==> config.mk <==
export PLATFORM = ihp-sg13g2
export DESIGN_NAME = uart_tx_fifo_ctrl_flat
export DESIGN_NICKNAME = d
export VERILOG_FILES = /design/src/rtl/uart_tx_fifo_ctrl_if.sv /design/src/rtl/uart_tx_fifo_ctrl.sv /design/src/flat_wrapper.sv
export SDC_FILE = /design/constraint.sdc
export NUM_CORES = 1
export LEC_CHECK = 0
export BUFFER_PORTS_ARGS = -buffer_cell sg13g2_buf_2
export CORE_ASPECT_RATIO = 1.5
export CORE_MARGIN = 24
export CORE_UTILIZATION = 58
export CTS_CLUSTER_DIAMETER = 100
export DETAILED_ROUTE_END_ITERATION = 7
export PLACE_DENSITY = 0.86
export REMOVE_ABC_BUFFERS = 1
export SYNTH_ARGS = -nofsm -noshare
export SYNTH_HDL_FRONTEND = slang
export SYNTH_SLANG_ARGS = --single-unit
==> constraint.sdc <==
create_clock -name clk -period 3.6 [get_ports clk]
set_input_delay 0.72 -clock clk [delete_from_list [all_inputs] [get_ports clk]]
set_output_delay 0.72 -clock clk [all_outputs]
set_load 0.01 [all_outputs]
==> src/rtl/uart_tx_fifo_ctrl_if.sv <==
// FIFO-read and serializer handshake bundle for the UART transmit sequencer.
// master = sequencer side, slave = FIFO/serializer side.
interface uart_tx_fifo_ctrl_if #(
   parameter int DATA_W = 8
) ();
   logic              fifo_empty;
   logic [DATA_W-1:0] fifo_dout;
   logic              fifo_pop;
   logic              fifo_en;
   logic              tx_ready;
   logic              tx_done;
   logic              tx_start;
   logic [DATA_W-1:0] tx_data;

   modport master (
      input  fifo_empty, fifo_dout, tx_ready, tx_done,
      output fifo_pop, fifo_en, tx_start, tx_data
   );

   modport slave (
      output fifo_empty, fifo_dout, tx_ready, tx_done,
      input  fifo_pop, fifo_en, tx_start, tx_data
   );
endinterface

==> src/rtl/uart_tx_fifo_ctrl.sv <==
// UART transmit sequencer: pops one byte from the TX FIFO when the serializer is idle,
// launches the frame, waits for completion, and reports THRE, a frame count and a timeout error.
module uart_tx_fifo_ctrl #(
   parameter int DATA_W  = 8,
   parameter int TIMEOUT = 4096
) (
   input  logic                clk,
   input  logic                rst,
   input  logic                enable,
   input  logic                err_clr,
   output logic                busy,
   output logic                thre,
   output logic                err_timeout,
   output logic [15:0]         byte_cnt,
   uart_tx_fifo_ctrl_if.master bus
);
   localparam int CNT_W = $clog2(TIMEOUT);
   localparam logic [CNT_W-1:0] CNT_LAST = CNT_W'(TIMEOUT - 1);

   typedef enum logic [2:0] {
      S_IDLE,
      S_POP,
      S_LOAD,
      S_START,
      S_WAIT_DONE
   } state_t;

   state_t            state_reg, state_next;
   logic [CNT_W-1:0]  to_cnt_reg, to_cnt_next;
   logic [DATA_W-1:0] tx_data_reg, tx_data_next;
   logic [15:0]       byte_cnt_reg, byte_cnt_next;
   logic              err_reg, err_next;

   always_ff @(posedge clk or posedge rst) begin
      if (rst) begin
         state_reg    <= S_IDLE;
         to_cnt_reg   <= '0;
         tx_data_reg  <= '0;
         byte_cnt_reg <= '0;
         err_reg      <= 1'b0;
      end else begin
         state_reg    <= state_next;
         to_cnt_reg   <= to_cnt_next;
         tx_data_reg  <= tx_data_next;
         byte_cnt_reg <= byte_cnt_next;
         err_reg      <= err_next;
      end
   end

   always_comb begin
      state_next    = state_reg;
      to_cnt_next   = to_cnt_reg;
      tx_data_next  = tx_data_reg;
      byte_cnt_next = byte_cnt_reg;
      err_next      = err_clr ? 1'b0 : err_reg;

      unique case (state_reg)
         S_IDLE: begin
            // Only state that looks at enable/empty/ready, so an in-flight byte always finishes.
            if (enable && !bus.fifo_empty && bus.tx_ready) begin
               state_next = S_POP;
            end
         end
         S_POP: begin
            state_next = S_LOAD;
         end
         S_LOAD: begin
            tx_data_next = bus.fifo_dout;
            state_next   = S_START;
         end
         S_START: begin
            byte_cnt_next = byte_cnt_reg + 16'd1;
            to_cnt_next   = '0;
            state_next    = S_WAIT_DONE;
         end
         S_WAIT_DONE: begin
            if (bus.tx_done) begin
               state_next = S_IDLE;
            end else if (to_cnt_reg == CNT_LAST) begin
               // A timeout beats a simultaneous err_clr.
               err_next   = 1'b1;
               state_next = S_IDLE;
            end else begin
               to_cnt_next = to_cnt_reg + 1'b1;
            end
         end
         default: begin
            state_next = S_IDLE;
         end
      endcase
   end

   assign bus.fifo_pop = (state_reg == S_POP);
   assign bus.tx_start = (state_reg == S_START);
   assign bus.tx_data  = tx_data_reg;
   assign bus.fifo_en  = enable;
   assign busy         = (state_reg != S_IDLE);
   assign thre         = (state_reg == S_IDLE) && bus.fifo_empty;
   assign err_timeout  = err_reg;
   assign byte_cnt     = byte_cnt_reg;
endmodule

==> src/flat_wrapper.sv <==
// flat-port wrapper written by rule: the top's interface ports become plain ports
module uart_tx_fifo_ctrl_flat 
#(
   parameter int DATA_W  = 8,
   parameter int TIMEOUT = 4096
)
  (clk, rst, enable, err_clr, busy, thre, err_timeout, byte_cnt, bus_fifo_empty, bus_fifo_dout, bus_tx_ready, bus_tx_done, bus_fifo_pop, bus_fifo_en, bus_tx_start, bus_tx_data);
  uart_tx_fifo_ctrl_if #(.DATA_W(DATA_W)) bus_i ();
  input  logic clk;
  input  logic rst;
  input  logic enable;
  input  logic err_clr;
  output logic busy;
  output logic thre;
  output logic err_timeout;
  output logic [15:0] byte_cnt;
  input wire logic [$bits(bus_i.fifo_empty)-1:0] bus_fifo_empty;
  input wire logic [$bits(bus_i.fifo_dout)-1:0] bus_fifo_dout;
  input wire logic [$bits(bus_i.tx_ready)-1:0] bus_tx_ready;
  input wire logic [$bits(bus_i.tx_done)-1:0] bus_tx_done;
  output wire logic [$bits(bus_i.fifo_pop)-1:0] bus_fifo_pop;
  output wire logic [$bits(bus_i.fifo_en)-1:0] bus_fifo_en;
  output wire logic [$bits(bus_i.tx_start)-1:0] bus_tx_start;
  output wire logic [$bits(bus_i.tx_data)-1:0] bus_tx_data;
  assign bus_i.fifo_empty = bus_fifo_empty;
  assign bus_i.fifo_dout = bus_fifo_dout;
  assign bus_i.tx_ready = bus_tx_ready;
  assign bus_i.tx_done = bus_tx_done;
  assign bus_fifo_pop = bus_i.fifo_pop;
  assign bus_fifo_en = bus_i.fifo_en;
  assign bus_tx_start = bus_i.tx_start;
  assign bus_tx_data = bus_i.tx_data;
  uart_tx_fifo_ctrl #(.DATA_W(DATA_W), .TIMEOUT(TIMEOUT)) u_core (.clk(clk), .rst(rst), .enable(enable), .err_clr(err_clr), .busy(busy), .thre(thre), .err_timeout(err_timeout), .byte_cnt(byte_cnt), .bus(bus_i));
endmodule
==> ihp-sg13g2_excerpts/config.mk <==
# Excerpt of ihp-sg13g2/config.mk
# A value set with ?= is a default, which the design's own settings replace.
export DONT_USE_CELLS += \
sg13g2_lgcp_1 \
sg13g2_sighold \
sg13g2_slgcp_1 \
sg13g2_dfrbp_2
export IO_PLACER_V ?= Metal2
export IO_PLACER_H ?= Metal3
export CORE_MARGIN ?= 17.5
export PLACE_DENSITY ?= 0.65
export MIN_ROUTING_LAYER    ?= Metal2
export MAX_ROUTING_LAYER    ?= Metal5
==> ihp-sg13g2_excerpts/tech.lef <==
# Excerpt of ihp-sg13g2/lef/sg13g2_tech.lef
LAYER Metal2
  TYPE ROUTING ;
  DIRECTION VERTICAL ;
  PITCH 0.48 ;
  WIDTH 0.20 ;
END Metal2
LAYER Metal3
  TYPE ROUTING ;
  DIRECTION HORIZONTAL ;
  PITCH 0.42 ;
  WIDTH 0.20 ;
END Metal3
LAYER Metal4
  TYPE ROUTING ;
  DIRECTION VERTICAL ;
  PITCH 0.48 ;
  WIDTH 0.20 ;
END Metal4
LAYER Metal5
  TYPE ROUTING ;
  DIRECTION HORIZONTAL ;
  PITCH 0.42 ;
  WIDTH 0.20 ;
END Metal5
# Excerpt of ihp-sg13g2/lef/sg13g2_stdcell.lef
SITE CoreSite
  CLASS CORE ;
  SIZE 0.48 BY 3.78 ;
END CoreSite
==> ihp-sg13g2_excerpts/setRC.tcl <==
# Excerpt of ihp-sg13g2/setRC.tcl
# Resistance in kohm and capacitance in pF, per um of wire. Final timing uses extracted values instead.
set_layer_rc -layer Metal2 -resistance 2.53519E-03 -capacitance 1.69121E-04
set_layer_rc -layer Metal3 -resistance 1.54329E-03 -capacitance 1.82832E-04
set_layer_rc -layer Metal4 -resistance 6.31424E-04 -capacitance 1.66454E-04
set_layer_rc -layer Metal5 -resistance 6.84051E-04 -capacitance 8.57431E-05
set_wire_rc -signal -resistance 2.07259E-03 -capacitance 1.73072E-04
set_wire_rc -clock -resistance 2.48603E-03 -capacitance 1.44812E-04
==> ihp-sg13g2_excerpts/cells.lib <==
/* Excerpt of the cell library that the flow read, with its values unchanged. It holds, for a
   selection of cell families, the type with the most instances after synthesis of run 1. It also
   covers part of the worst setup path after synthesis of run 1. Some of that path's arcs have their
   delay table, with only the index points near the path's slews and loads. Other cells, attributes
   and tables are omitted. */
/* ihp-sg13g2/lib/sg13g2_stdcell_typ_1p20V_25C.lib */
library (sg13g2_stdcell_typ_1p20V_25C) {
  delay_model : table_lookup;
  capacitive_load_unit (1,pf);
  leakage_power_unit : "1pW";
  time_unit : "1ns";
  voltage_unit : "1V";
  input_threshold_pct_fall : 50;
  input_threshold_pct_rise : 50;
  nom_temperature : 25;
  nom_voltage : 1.2;
  output_threshold_pct_fall : 50;
  output_threshold_pct_rise : 50;
  slew_lower_threshold_pct_fall : 20;
  slew_lower_threshold_pct_rise : 20;
  slew_upper_threshold_pct_fall : 80;
  slew_upper_threshold_pct_rise : 80;
  operating_conditions (sg13g2_stdcell_typ_1p20V_25C) {
    process : 1;
    temperature : 25;
    voltage : 1.2;
  }
  lu_table_template (TIMING_DELAY_7x7ds1) {
    variable_1 : input_net_transition;
    variable_2 : total_output_net_capacitance;
  }
  cell (sg13g2_dfrbpq_1) {
    area : 48.9888;
    cell_leakage_power : 510.516;
    pin (Q) {
      direction : "output";
      function : "IQ";
      max_capacitance : 0.3;
    }
    pin (CLK) {
      direction : "input";
      capacitance : 0.00276968;
    }
    pin (D) {
      direction : "input";
      capacitance : 0.00141962;
    }
    pin (RESET_B) {
      direction : "input";
      capacitance : 0.00508666;
    }
    ff (IQ,IQN) {
      clear : "RESET_B'";
      clocked_on : "CLK";
      next_state : "D";
    }
  }
  cell (sg13g2_inv_1) {
    area : 5.4432;
    cell_leakage_power : 63.0032;
    pin (Y) {
      direction : "output";
      function : "!(A)";
      max_capacitance : 0.3;
      timing () {
        related_pin : "A";
        timing_sense : negative_unate;
        timing_type : combinational;
        cell_fall (TIMING_DELAY_7x7ds1) {
          index_1 ("0.0186, 0.0966");
          index_2 ("0.001, 0.0234");
          values ( \
            "0.0198838, 0.0721482", \
            "0.0396842, 0.11785" \
          );
        }
      }
    }
    pin (A) {
      direction : "input";
      capacitance : 0.00286745;
    }
  }
  cell (sg13g2_mux2_1) {
    area : 18.144;
    cell_leakage_power : 246.339;
    pin (X) {
      direction : "output";
      function : "(!S*A0)+(S*A1)";
      max_capacitance : 0.3;
    }
    pin (A0) {
      direction : "input";
      capacitance : 0.00278055;
    }
    pin (A1) {
      direction : "input";
      capacitance : 0.00288461;
    }
    pin (S) {
      direction : "input";
      capacitance : 0.00505031;
    }
  }
  cell (sg13g2_nand3_1) {
    area : 9.072;
    cell_leakage_power : 87.1848;
    pin (Y) {
      direction : "output";
      function : "!(A*B*C)";
      max_capacitance : 0.3;
    }
    pin (A) {
      direction : "input";
      capacitance : 0.00287977;
    }
    pin (B) {
      direction : "input";
      capacitance : 0.00300949;
    }
    pin (C) {
      direction : "input";
      capacitance : 0.00297917;
    }
  }
  cell (sg13g2_nor2_1) {
    area : 7.2576;
    pin (Y) {
      direction : "output";
      function : "!(A+B)";
      max_capacitance : 0.3;
      timing () {
        related_pin : "A";
        timing_sense : negative_unate;
        timing_type : combinational;
        cell_rise (TIMING_DELAY_7x7ds1) {
          index_1 ("0.0186, 0.0966");
          index_2 ("0.001, 0.0234");
          values ( \
            "0.0419479, 0.172917", \
            "0.0656106, 0.20404" \
          );
        }
      }
    }
    pin (A) {
      direction : "input";
      capacitance : 0.00304068;
    }
    pin (B) {
      direction : "input";
      capacitance : 0.00291906;
    }
  }
}
======== After elaboration in Yosys (flattened, before gate mapping) ========
Cells that the tools add are included.
operators by class
  add/subtract/negate cells ............... 2
  equal/unequal tests ..................... 9
  muxes and demuxes ....................... 11
  reductions and logical operators ........ 9
operators by type and width
  operator               count
  $mux 12                2
  $pmux 12 s2            1
  $add 16x1->16 const B  1
  $pmux 3 s5             1
  $add 12x1->12 const B  1
  $eq 12x12->1 const B   1
  $mux 3                 3
  $eq 3x2->1 const B     2
  $mux 1                 4
  $ne 2x2->1 const B     2
  $eq 3x1->1 const B     1
  $eq 3x3->1 const B     1
  $logic_and 1x1->1      3
  $logic_not 3->1        1
  $ne 3x2->1 const B     1
  $reduce_and 3->1       1
  $reduce_bool 3->1      1
  $ne 2x1->1 const B     1
  $reduce_and 2->1       1
  $reduce_bool 2->1      1
  $logic_not 1->1        1
storage, ports and cells
  register bits ........................... 40
  input port bits ......................... 15
  word-level logic and storage cells ...... 36

======== Logic depth before layout (Yosys ltp) ========
Gate-level depths: netlist of run 1.
  word-level depth ........................ 5
  gate-level depth with buffers ........... 5
  mapped depth without buffers ............ 4

======== Worst setup path before layout of run 1 ========
No wires, ideal clock.
  path kind ............................... input to output
  start ................................... input bus_fifo_empty
  end ..................................... output thre
  arrival ................................. 832 ps
  setup slack ............................. 2048 ps
  stages .................................. 2
  path buffers ............................ 0
  path through ............................ inv_1 > nor2_1
on the way
  word-level cells in the longest chain between the ends .. 1
RTL lines
  what               line                     text
  start, declared    flat_wrapper.sv:17       input wire logic [$bits(bus_i.fifo_empty)-1:0] bus_fifo_empty;
  $logic_and 1x1->1  uart_tx_fifo_ctrl.sv:98  assign thre = (state_reg == S_IDLE) && bus.fifo_empty;
  end, declared      flat_wrapper.sv:14       output logic thre;
Every way passes these cells.

======== Final worst setup path of run 1 ========
  start ................................... register u_core.state_reg[1]
  end ..................................... output bus_tx_start
on the way
  word-level cells in the longest chain between the ends .. 1
RTL lines
  what                    line                     text
  start, declared         uart_tx_fifo_ctrl.sv:28  state_t state_reg, state_next;
  start signal, assigned  uart_tx_fifo_ctrl.sv:42  state_reg <= state_next;
  $eq 3x2->1              uart_tx_fifo_ctrl.sv:94  assign bus.tx_start = (state_reg == S_START);
  end, declared           flat_wrapper.sv:23       output wire logic [$bits(bus_i.tx_start)-1:0] bus_tx_start;
Every way passes these cells.

======== Cells and area after synthesis of run 1, for the excerpt's cell types ========
instances and area
  cell type                      count  area of all instances (µm²)
  dfrbpq_1                       40     1959.6
  inv_1                          16     87.1
  mux2_1                         15     272.2
  nand3_1                        15     136.1
  nor2_1                         13     94.3
  types not in the excerpt (17)  80     887.2
  all cells                      179    3436.5

======== Cell delays on the worst setup path before layout of run 1 ========
No wires, ideal clock.
launch
  path kind ............................... input to output
  input arrival ........................... 0.7200 ns
arc by arc
  cell type  arc     transitions   slew at the input (ns)  load capacitance (pF)  arc delay (ns)  output arrival (ns)
  inv_1      A to Y  rise to fall  0.0000                  0.0031                 0.0194          0.7394
  nor2_1     A to Y  fall to rise  0.0128                  0.0100                 0.0926          0.8320
at the end point
  arrival ................................. 0.8320 ns
  data required time ...................... 2.8800 ns
  setup slack ............................. 2.0480 ns

==> results of run 1 <==
## per-layer routing
metal	GRT usage [%]	vias to the layer above
Metal2	16.8	652
Metal3	6.83	35
Metal5	0	-
Metal4	0	2
Metal1	-	769
## cell usage after synthesis
| master | count |
|---|---|
| dfrbpq_1 | 40 |
| inv_1 | 16 |
| mux2_1 | 15 |
| nand3_1 | 15 |
| nor2_1 | 13 |
| nand2_1 | 12 |
| xnor2_1 | 12 |
| o21ai_1 | 11 |
| nand4_1 | 10 |
| nor3_1 | 6 |
| nor4_2 | 4 |
| or3_1 | 4 |
| xor2_1 | 4 |
| and2_1 | 3 |
| buf_1 | 3 |
| nand2b_1 | 3 |
| and4_1 | 2 |
| nor2b_1 | 2 |
| a21oi_1 | 1 |
| buf_2 | 1 |
| nand3b_1 | 1 |
| nor2b_2 | 1 |
## cell families (layout without fill, tap and decap cells)
kind of cell    after synthesis  count (layout)  synth area share [%]
compound gates               12              12                  3.17
buf+inv                      20              78                  3.43
xor+xnor                     16              16                  6.76
flops                        40              40                  57.0
mux                          15              15                  7.92
simple gates                 76              76                  21.7
## cell type report
class,instances,area (sq um),area share (%)
Sequential cell,40,1960,49.0
Timing Repair Buffer,53,464,11.6
Clock buffer,9,131,3.27
Multi-Input combinational cell,119,1360,34.0
Inverter,16,87.1,2.18
## per-stage QoR
stage	setup slack (ps)	power [uW]	area, sq um
5_1_grt	1640	1300	4000
6_report	1790	1240	4000
2_1_floorplan	1980	940	3410
3_3_place_gp	1930	1060	3870
3_5_place_dp	1870	1070	3870
4_1_cts	1770	1250	4000
## power breakdown
part	internal [uW]	switching, uW	total (uW)
clock	91.4	87.8	179
combinational	130	139	270
sequential	737	51.2	788
total	959	278	1240
## worst paths after layout
path	endpoint	from	slack, ps
min in group asynchronous	u_core.bus.tx_data[1]$_DFFE_PP0P_	rst	810
min	u_core.byte_cnt[15]$_DFFE_PP0P_	u_core.byte_cnt[15]$_DFFE_PP0P_	280
max reg2reg	u_core.to_cnt_reg[8]$_DFFE_PP0P_	u_core.state_reg[2]$_DFFE_PP0P_	2200
max in group asynchronous	u_core.to_cnt_reg[10]$_DFFE_PP0P_	rst	2260
max	bus_tx_start	u_core.state_reg[1]$_DFFE_PP0P_	1790
min reg2reg	u_core.byte_cnt[15]$_DFFE_PP0P_	u_core.byte_cnt[15]$_DFFE_PP0P_	280
## critical path: stages (launching register included)
cell and delay [ps]:
dfrbpq_1 260, nand3b_1 280, inv_1 200, buf_2 130
==> impl_metrics.env, run 1 <==
export IMPL_report_final_setup_viol=0
export IMPL_cp_max_fo=7
export IMPL_fin_crit_sh_pct=50.1
export IMPL_fmax_mhz=554
export IMPL_first_global_vias=1354
export IMPL_postCtsSetupRepairBufs=0
export IMPL_cp_start_kind="flop"
export IMPL_fp_dieH_microns=142
export IMPL_fin_crit_ps=1810
export IMPL_status="finished, final reports clean"
export IMPL_gp_congestion=0.498
export IMPL_grt_pass1_wl_microns=9420
export IMPL_wl_metal2_microns=3930
export IMPL_synthesis_area_sq_mm=0.00344
export IMPL_powerDensity_mw_per_mm2=309
export IMPL_num_vias=1458
export IMPL_dp_cells=228
export IMPL_num_rows=24
export IMPL_max_cap_violations=0
export IMPL_post_cts_resized=0
export IMPL_antennaDiodeCount=0
export IMPL_worstPathRequired_ps=2880
export IMPL_layout_commonest_cell="buf_2"
export IMPL_yosysTopAreaCellShare_pct=57.0
export IMPL_synth_top_area_cell="dfrbpq_1"
export IMPL_hpwl_microns=5060
export IMPL_die_area_sq_mm=0.0158
export IMPL_cts_root_buf="buf_4"
export IMPL_drv_fanout=0
export IMPL_drc=0
export IMPL_die_w_microns=111
export IMPL_numCtsBuffers=9
export IMPL_routed_wl_metal3_microns=2130
export IMPL_area_delta_synth_final_pct=16.4
export IMPL_syn_inst=179
export IMPL_p_leak_uw=0.126
export IMPL_grt_max_degree=9
export IMPL_tap_cells=0
export IMPL_critPathCaptureType="output port"
export IMPL_yosysWarnings=1
export IMPL_max_slew_margin_pct=85.2
export IMPL_tightest_slew_ps=371
export IMPL_largest_register_ffs=16
export IMPL_highest_layer="Metal5"
export IMPL_nFillCells=259
export IMPL_synth_seq_cells=40
export IMPL_yosys_top_cells_area="dfrbpq_1 (57%), mux2_1 (7.9%), xnor2_1 (5.1%)"
export IMPL_peakVddDrop_mv=2.11
export IMPL_rsz0062_at_grt="false"
export IMPL_worstPathArrival_ps=1090
export IMPL_finalSetupTns_ps=0
export IMPL_critPathKind="reg -> out"
export IMPL_cts_tree="built"
export IMPL_cts_max_level=3
export IMPL_ys_types=22
export IMPL_hold_buffers=0
export IMPL_final_hold_viol_count=0
export IMPL_fin_skew_ps=3.02
export IMPL_initial_core_util_pct=60.7
export IMPL_nNetsFinal=254
export IMPL_layout_common_cells="buf_2 (44), dfrbpq_1 (40), inv_1 (16)"
export IMPL_postLayoutCoreUtil_pct=70.7
export IMPL_drive_gt1_share_pct=24.5
export IMPL_ys_seq_area_share_pct=57.0
export IMPL_antenna_found_initial=0
export IMPL_gr_total_overflow=0
export IMPL_cts_sinks=40
export IMPL_hold_slack_ps=279
export IMPL_first_pass_iters=4
export IMPL_syn_area_per_cell_sq_um=19.2
export IMPL_clk_latency_ps=210
export IMPL_clock_path_buffers=2
export IMPL_io_pins=45
export IMPL_wire_per_inst_microns=26.2
export IMPL_instances_no_fill=237
export IMPL_core_region_area_sq_mm=0.00566
export IMPL_first_iter_violations=108
export IMPL_metal4_length_microns=163
export IMPL_maxSlewViolCount=0
export IMPL_clk_pin_slew_ps=40
export IMPL_min_path_cells=1
export IMPL_ant_nets=0
export IMPL_port_buffers=44
export IMPL_routed_wl_microns=6220
export IMPL_worstHoldPathType="reg -> reg"
export IMPL_vias_per_cell=6.15
export IMPL_track_usage_pct=5.56
export IMPL_r2r_cells=5
(Power assumes the default switching activity.)
==> inputs of run 2 (changes only) <==
Settings changed: CORE_UTILIZATION 58 to 49, PLACE_DENSITY 0.86 to 0.77.
Clock period 3.6 ns to 1.46 ns, I/O delays scaled along.
==> impl_metrics.env, run 2 (same netlist as run 1, synthesis figures left out) <==
export IMPL_status="finished, final reports clean"
export IMPL_dp_cells=233
export IMPL_finalSetupTns_ps=0
export IMPL_nFillCells=347
export IMPL_grt_pass1_wl_microns=9530
export IMPL_fp_dieH_microns=151
export IMPL_port_buffers=44
export IMPL_layout_commonest_cell="buf_2"
export IMPL_tightest_slew_ps=274
export IMPL_cts_sinks=40
export IMPL_maxSlewViolCount=0
export IMPL_final_cell_area_sq_mm=0.00404
export IMPL_clock_path_buffers=2
export IMPL_core_region_area_sq_mm=0.00670
export IMPL_drive_gt1_share_pct=24.4
export IMPL_fin_skew_ps=2.81
export IMPL_initial_core_util_pct=51.3
export IMPL_first_iter_violations=51
export IMPL_die_w_microns=116
export IMPL_drc=0
export IMPL_drv_fanout=0
export IMPL_layout_common_cells="buf_2 (44), dfrbpq_1 (40), inv_1 (15), nand3_1 (15), mux2_1 (15)"
export IMPL_ant_nets=0
export IMPL_cp_max_fo=7
export IMPL_gr_total_overflow=0
export IMPL_worstPathArrival_ps=990
export IMPL_largest_register_ffs=16
export IMPL_first_global_vias=1462
export IMPL_fin_crit_sh_pct=88.0
export IMPL_first_pass_iters=4
export IMPL_numCtsBuffers=9
export IMPL_area_delta_synth_final_pct=17.5
export IMPL_track_usage_pct=5.05
export IMPL_rsz0062_at_grt="false"
export IMPL_peakVddDrop_mv=6.83
export IMPL_io_pins=45
export IMPL_grt_max_degree=9
export IMPL_routed_wl_microns=6070
export IMPL_fin_crit_ps=1280
export IMPL_num_rows=26
export IMPL_critPathKind="reg -> out"
export IMPL_cp_start_kind="flop"
export IMPL_antenna_found_initial=0
export IMPL_cts_root_buf="buf_4"
export IMPL_hpwl_microns=4950
export IMPL_hold_buffers=0
export IMPL_gp_congestion=0.552
export IMPL_worstHoldPathType="in -> reg"
export IMPL_critPathCaptureType="output port"
export IMPL_postCtsSetupRepairBufs=0
export IMPL_wire_per_inst_microns=25.1
export IMPL_report_final_setup_viol=0
export IMPL_tap_cells=0
export IMPL_place_area_sq_mm=0.00391
export IMPL_cts_tree="built"
export IMPL_max_cap_violations=0
export IMPL_final_hold_viol_count=0
export IMPL_worstPathRequired_ps=1170
export IMPL_num_vias=1393
export IMPL_clk_latency_ps=220
export IMPL_die_area_sq_mm=0.0175
export IMPL_cts_max_level=3
export IMPL_fmax_mhz=778
export IMPL_p_leak_uw=0.187
export IMPL_vias_per_cell=5.76
export IMPL_antennaDiodeCount=0
export IMPL_nNetsFinal=259
export IMPL_max_slew_margin_pct=89.1
export IMPL_clk_pin_slew_ps=40
export IMPL_instances_no_fill=242
export IMPL_powerDensity_mw_per_mm2=757
export IMPL_postLayoutCoreUtil_pct=60.3
==> run 2: stage by stage <==
step | worst slack [ps] | power [uW] | hold WS (ps)
global route | 48.8 | 3220 | 194
finish | 175 | 3060 | 208
floorplan | 221 | 2320 | 286
global placement | 304 | 2620 | 270
CTS | 85.5 | 3100 | 198
detailed placement | 288 | 2640 | 273
==> run 2: layout make-up <==
class,count,area (sq um),share of cell area [%]
flip-flops and latches,40,1960,48.5
multi-input cells,119,1360,33.6
repair buffers,58,501,12.4
clock buffers,9,131,3.23
inverters,16,88.9,2.20
==> run 2: where the power goes <==
| part | internal, uW | total (uW) | switching, uW |
|---|---|---|---|
| combinational | 325 | 661 | 336 |
| sequential | 1820 | 1950 | 129 |
| clock | 226 | 450 | 225 |
| total | 2370 | 3060 | 689 |
==> run 2: path summary, 6_finish.rpt <==
check / from / to / slack [ps] / depth (start not counted)
min: err_clr / u_core.err_timeout$_DFF_PP0_ / 210 / 2
max: u_core.state_reg[1]$_DFFE_PP0P_ / thre / 180 / 4
max reg2reg: u_core.state_reg[1]$_DFFE_PP0P_ / u_core.to_cnt_reg[8]$_DFFE_PP0P_ / 290 / 4
min reg2reg: u_core.byte_cnt[15]$_DFFE_PP0P_ / u_core.byte_cnt[15]$_DFFE_PP0P_ / 280 / 1
max in group asynchronous: rst / u_core.byte_cnt[13]$_DFFE_PP0P_ / 700 / 4
min in group asynchronous: rst / u_core.bus.tx_data[6]$_DFFE_PP0P_ / 330 / 2
==> run 2: worst max-delay path: stages, from the launching register on <==
cell and delay (ps):
dfrbpq_1 230, nor2_1 210, nand2b_1 140, nor2_1 90
buf_2 110
==> run 2: timing repair <==
action | CTS | global route
endpoints found under the hold margin | 0 | 0
gates resized for setup | 0 | 1
endpoints found under the setup margin | 0 | 1
==> run 2: layer usage <==
| metal | wire, microns | GRT usage, % | share of wire (%) | up-vias |
|---|---|---|---|---|
| Metal1 | - | - | - | 773 |
| Metal3 | 2440 | 7.48 | 40 | 22 |
| Metal4 | 90 | 0 | 1.5 | 0 |
| Metal2 | 3540 | 13.6 | 58 | 598 |
| Metal5 | 0 | 0 | 0 | - |
==> inputs of run 3 (changes only) <==
Settings changed: CELL_PAD_IN_SITES_DETAIL_PLACEMENT set to 0, CELL_PAD_IN_SITES_GLOBAL_PLACEMENT set to 1, CORE_UTILIZATION 49 to 39, PLACE_DENSITY 0.77 to not set, PLACE_DENSITY_LB_ADDON set to 0.1.
==> impl_metrics.env, run 3 (same netlist as run 1, synthesis figures left out) <==
export IMPL_status="finished, final reports clean"
export IMPL_num_vias=1451
export IMPL_rsz0062_at_grt="false"
export IMPL_vias_per_cell=5.95
export IMPL_final_hold_viol_count=0
export IMPL_drc=0
export IMPL_port_buffers=44
export IMPL_worstHoldPathType="in -> reg"
export IMPL_peakVddDrop_mv=5.80
export IMPL_cp_start_kind="flop"
export IMPL_tightest_slew_ps=297
export IMPL_cts_root_buf="buf_4"
export IMPL_slowest_stage="dfrbpq_1"
export IMPL_first_pass_iters=4
export IMPL_post_cts_resized=0
export IMPL_path_cells="nor2_1 > buf_1 > nand2b_1 > nor2_1 > buf_2"
export IMPL_grt_pass1_wl_microns=10100
export IMPL_maxSlewViolCount=0
export IMPL_layout_common_cells="buf_2 (46), dfrbpq_1 (40), inv_1 (16)"
export IMPL_p_leak_uw=0.286
export IMPL_cp_slowest_stage_delay_ps=230
export IMPL_powerDensity_mw_per_mm2=759
export IMPL_clk_pin_slew_ps=40
export IMPL_r2r_cells=4
export IMPL_crit_top_cell="nor2_1"
export IMPL_max_slew_margin_pct=88.1
export IMPL_critPathCaptureType="output port"
export IMPL_hold_slack_ps=204
export IMPL_io_pins=45
export IMPL_clk_latency_ps=220
export IMPL_instances_no_fill=244
export IMPL_gp_congestion=0.521
export IMPL_r2r_end="u_core.byte_cnt[15]$_DFFE_PP0P_"
export IMPL_clock_path_buffers=2
export IMPL_initial_core_util_pct=41.1
export IMPL_p_total_uw=3080
export IMPL_fp_dieH_microns=163
export IMPL_ant_nets=0
export IMPL_hp_start="err_clr"
export IMPL_antennaDiodeCount=0
export IMPL_drv_fanout=0
export IMPL_nFillCells=501
export IMPL_nNetsFinal=261
export IMPL_drive_gt1_share_pct=24.6
export IMPL_worstPathArrival_ps=1010
export IMPL_fin_crit_sh_pct=89.3
export IMPL_r2r_start="u_core.state_reg[2]$_DFFE_PP0P_"
export IMPL_fin_skew_ps=3.27
export IMPL_routed_wl_microns=6670
export IMPL_wire_per_inst_microns=27.3
export IMPL_cts_max_level=3
export IMPL_numCtsBuffers=9
export IMPL_grt_max_degree=9
export IMPL_postCtsSetupRepairBufs=0
export IMPL_cts_tree="built"
export IMPL_finalSetupTns_ps=0
export IMPL_layout_commonest_cell="buf_2"
export IMPL_worstHoldEndpoint="u_core.err_timeout$_DFF_PP0_"
export IMPL_report_final_setup_viol=0
export IMPL_track_usage_pct=4.69
export IMPL_num_rows=29
export IMPL_cp_max_fo=7
export IMPL_tap_cells=0
export IMPL_area_delta_synth_final_pct=18.0
export IMPL_ff2ff_setup_slack_ps=270
export IMPL_first_iter_violations=84
export IMPL_antenna_found_initial=0
export IMPL_gr_total_overflow=0
export IMPL_hold_buffers=0
export IMPL_die_area_sq_mm=0.0203
export IMPL_largest_register_ffs=16
export IMPL_first_global_vias=1511
export IMPL_hpwl_microns=5420
export IMPL_core_region_area_sq_mm=0.00837
export IMPL_worstPathRequired_ps=1170
export IMPL_dp_cells=235
export IMPL_critPathKind="reg -> out"
export IMPL_fin_crit_ps=1300
export IMPL_max_cap_violations=0
export IMPL_die_w_microns=125
export IMPL_min_path_cells=2
export IMPL_fmax_mhz=767
export IMPL_cts_sinks=40
==> run 3: cell types whose count changed in the layout (fill, tap and decap cells not counted), sizes merged <==
cell,change
buf,+2
==> run 3: worst max-delay path, delay by kind of cell (launching register included) <==
family                 cells  cell delay (ps)
AND/OR/NAND/NOR            3              320
buffers and inverters      2              250
flip-flops                 1              230
==> run 3: layout make-up <==
class / count / area, sq um / area share, %
inverters: 16 / 87.1 / 2.15
flip-flops and latches: 40 / 1960 / 48.3
repair buffers: 60 / 519 / 12.8
multi-input cells: 119 / 1360 / 33.5
clock buffers: 9 / 131 / 3.22
==> run 3: report_power, final <==
group | total [uW] | switching [uW] | internal, uW
Clock | 455 | 230 | 226
Combinational | 669 | 339 | 330
Sequential | 1950 | 136 | 1820
==> run 3: per-stage QoR <==
stage                     worst slack [ps]  cell area (sq um)  utilization (%)
after global placement                 274               3920             46.9
after detailed placement               244               3920             46.9
after CTS                              123               4060             48.5
after global routing                  31.1               4060             48.5
after floorplan                        221               3410                -
final                                  156               4060             48.5
==> run 3: routing by layer <==
layer / vias to the layer above / global-route usage (%) / routed length [microns]
Metal1: 783 / - / -
Metal2: 654 / 13.3 / 4140
Metal3: 14 / 6.37 / 2490
Metal4: 0 / 0 / 36
Metal5: - / 0 / 0
==> run 3: worst max-delay path by stage <==
stage,from,to,slack (ps),depth (start not counted)
2_1_floorplan,u_core.state_reg[1]$_DFFE_PP0P_,u_core.to_cnt_reg[8]$_DFFE_PP0P_,220,4
3_3_place_gp,bus_tx_done,u_core.to_cnt_reg[6]$_DFFE_PP0P_,270,6
3_5_place_dp,bus_tx_done,u_core.to_cnt_reg[7]$_DFFE_PP0P_,240,5
4_1_cts,u_core.state_reg[1]$_DFFE_PP0P_,thre,120,5
5_1_grt,u_core.state_reg[1]$_DFFE_PP0P_,thre,30,5
6_report,u_core.state_reg[1]$_DFFE_PP0P_,thre,160,5
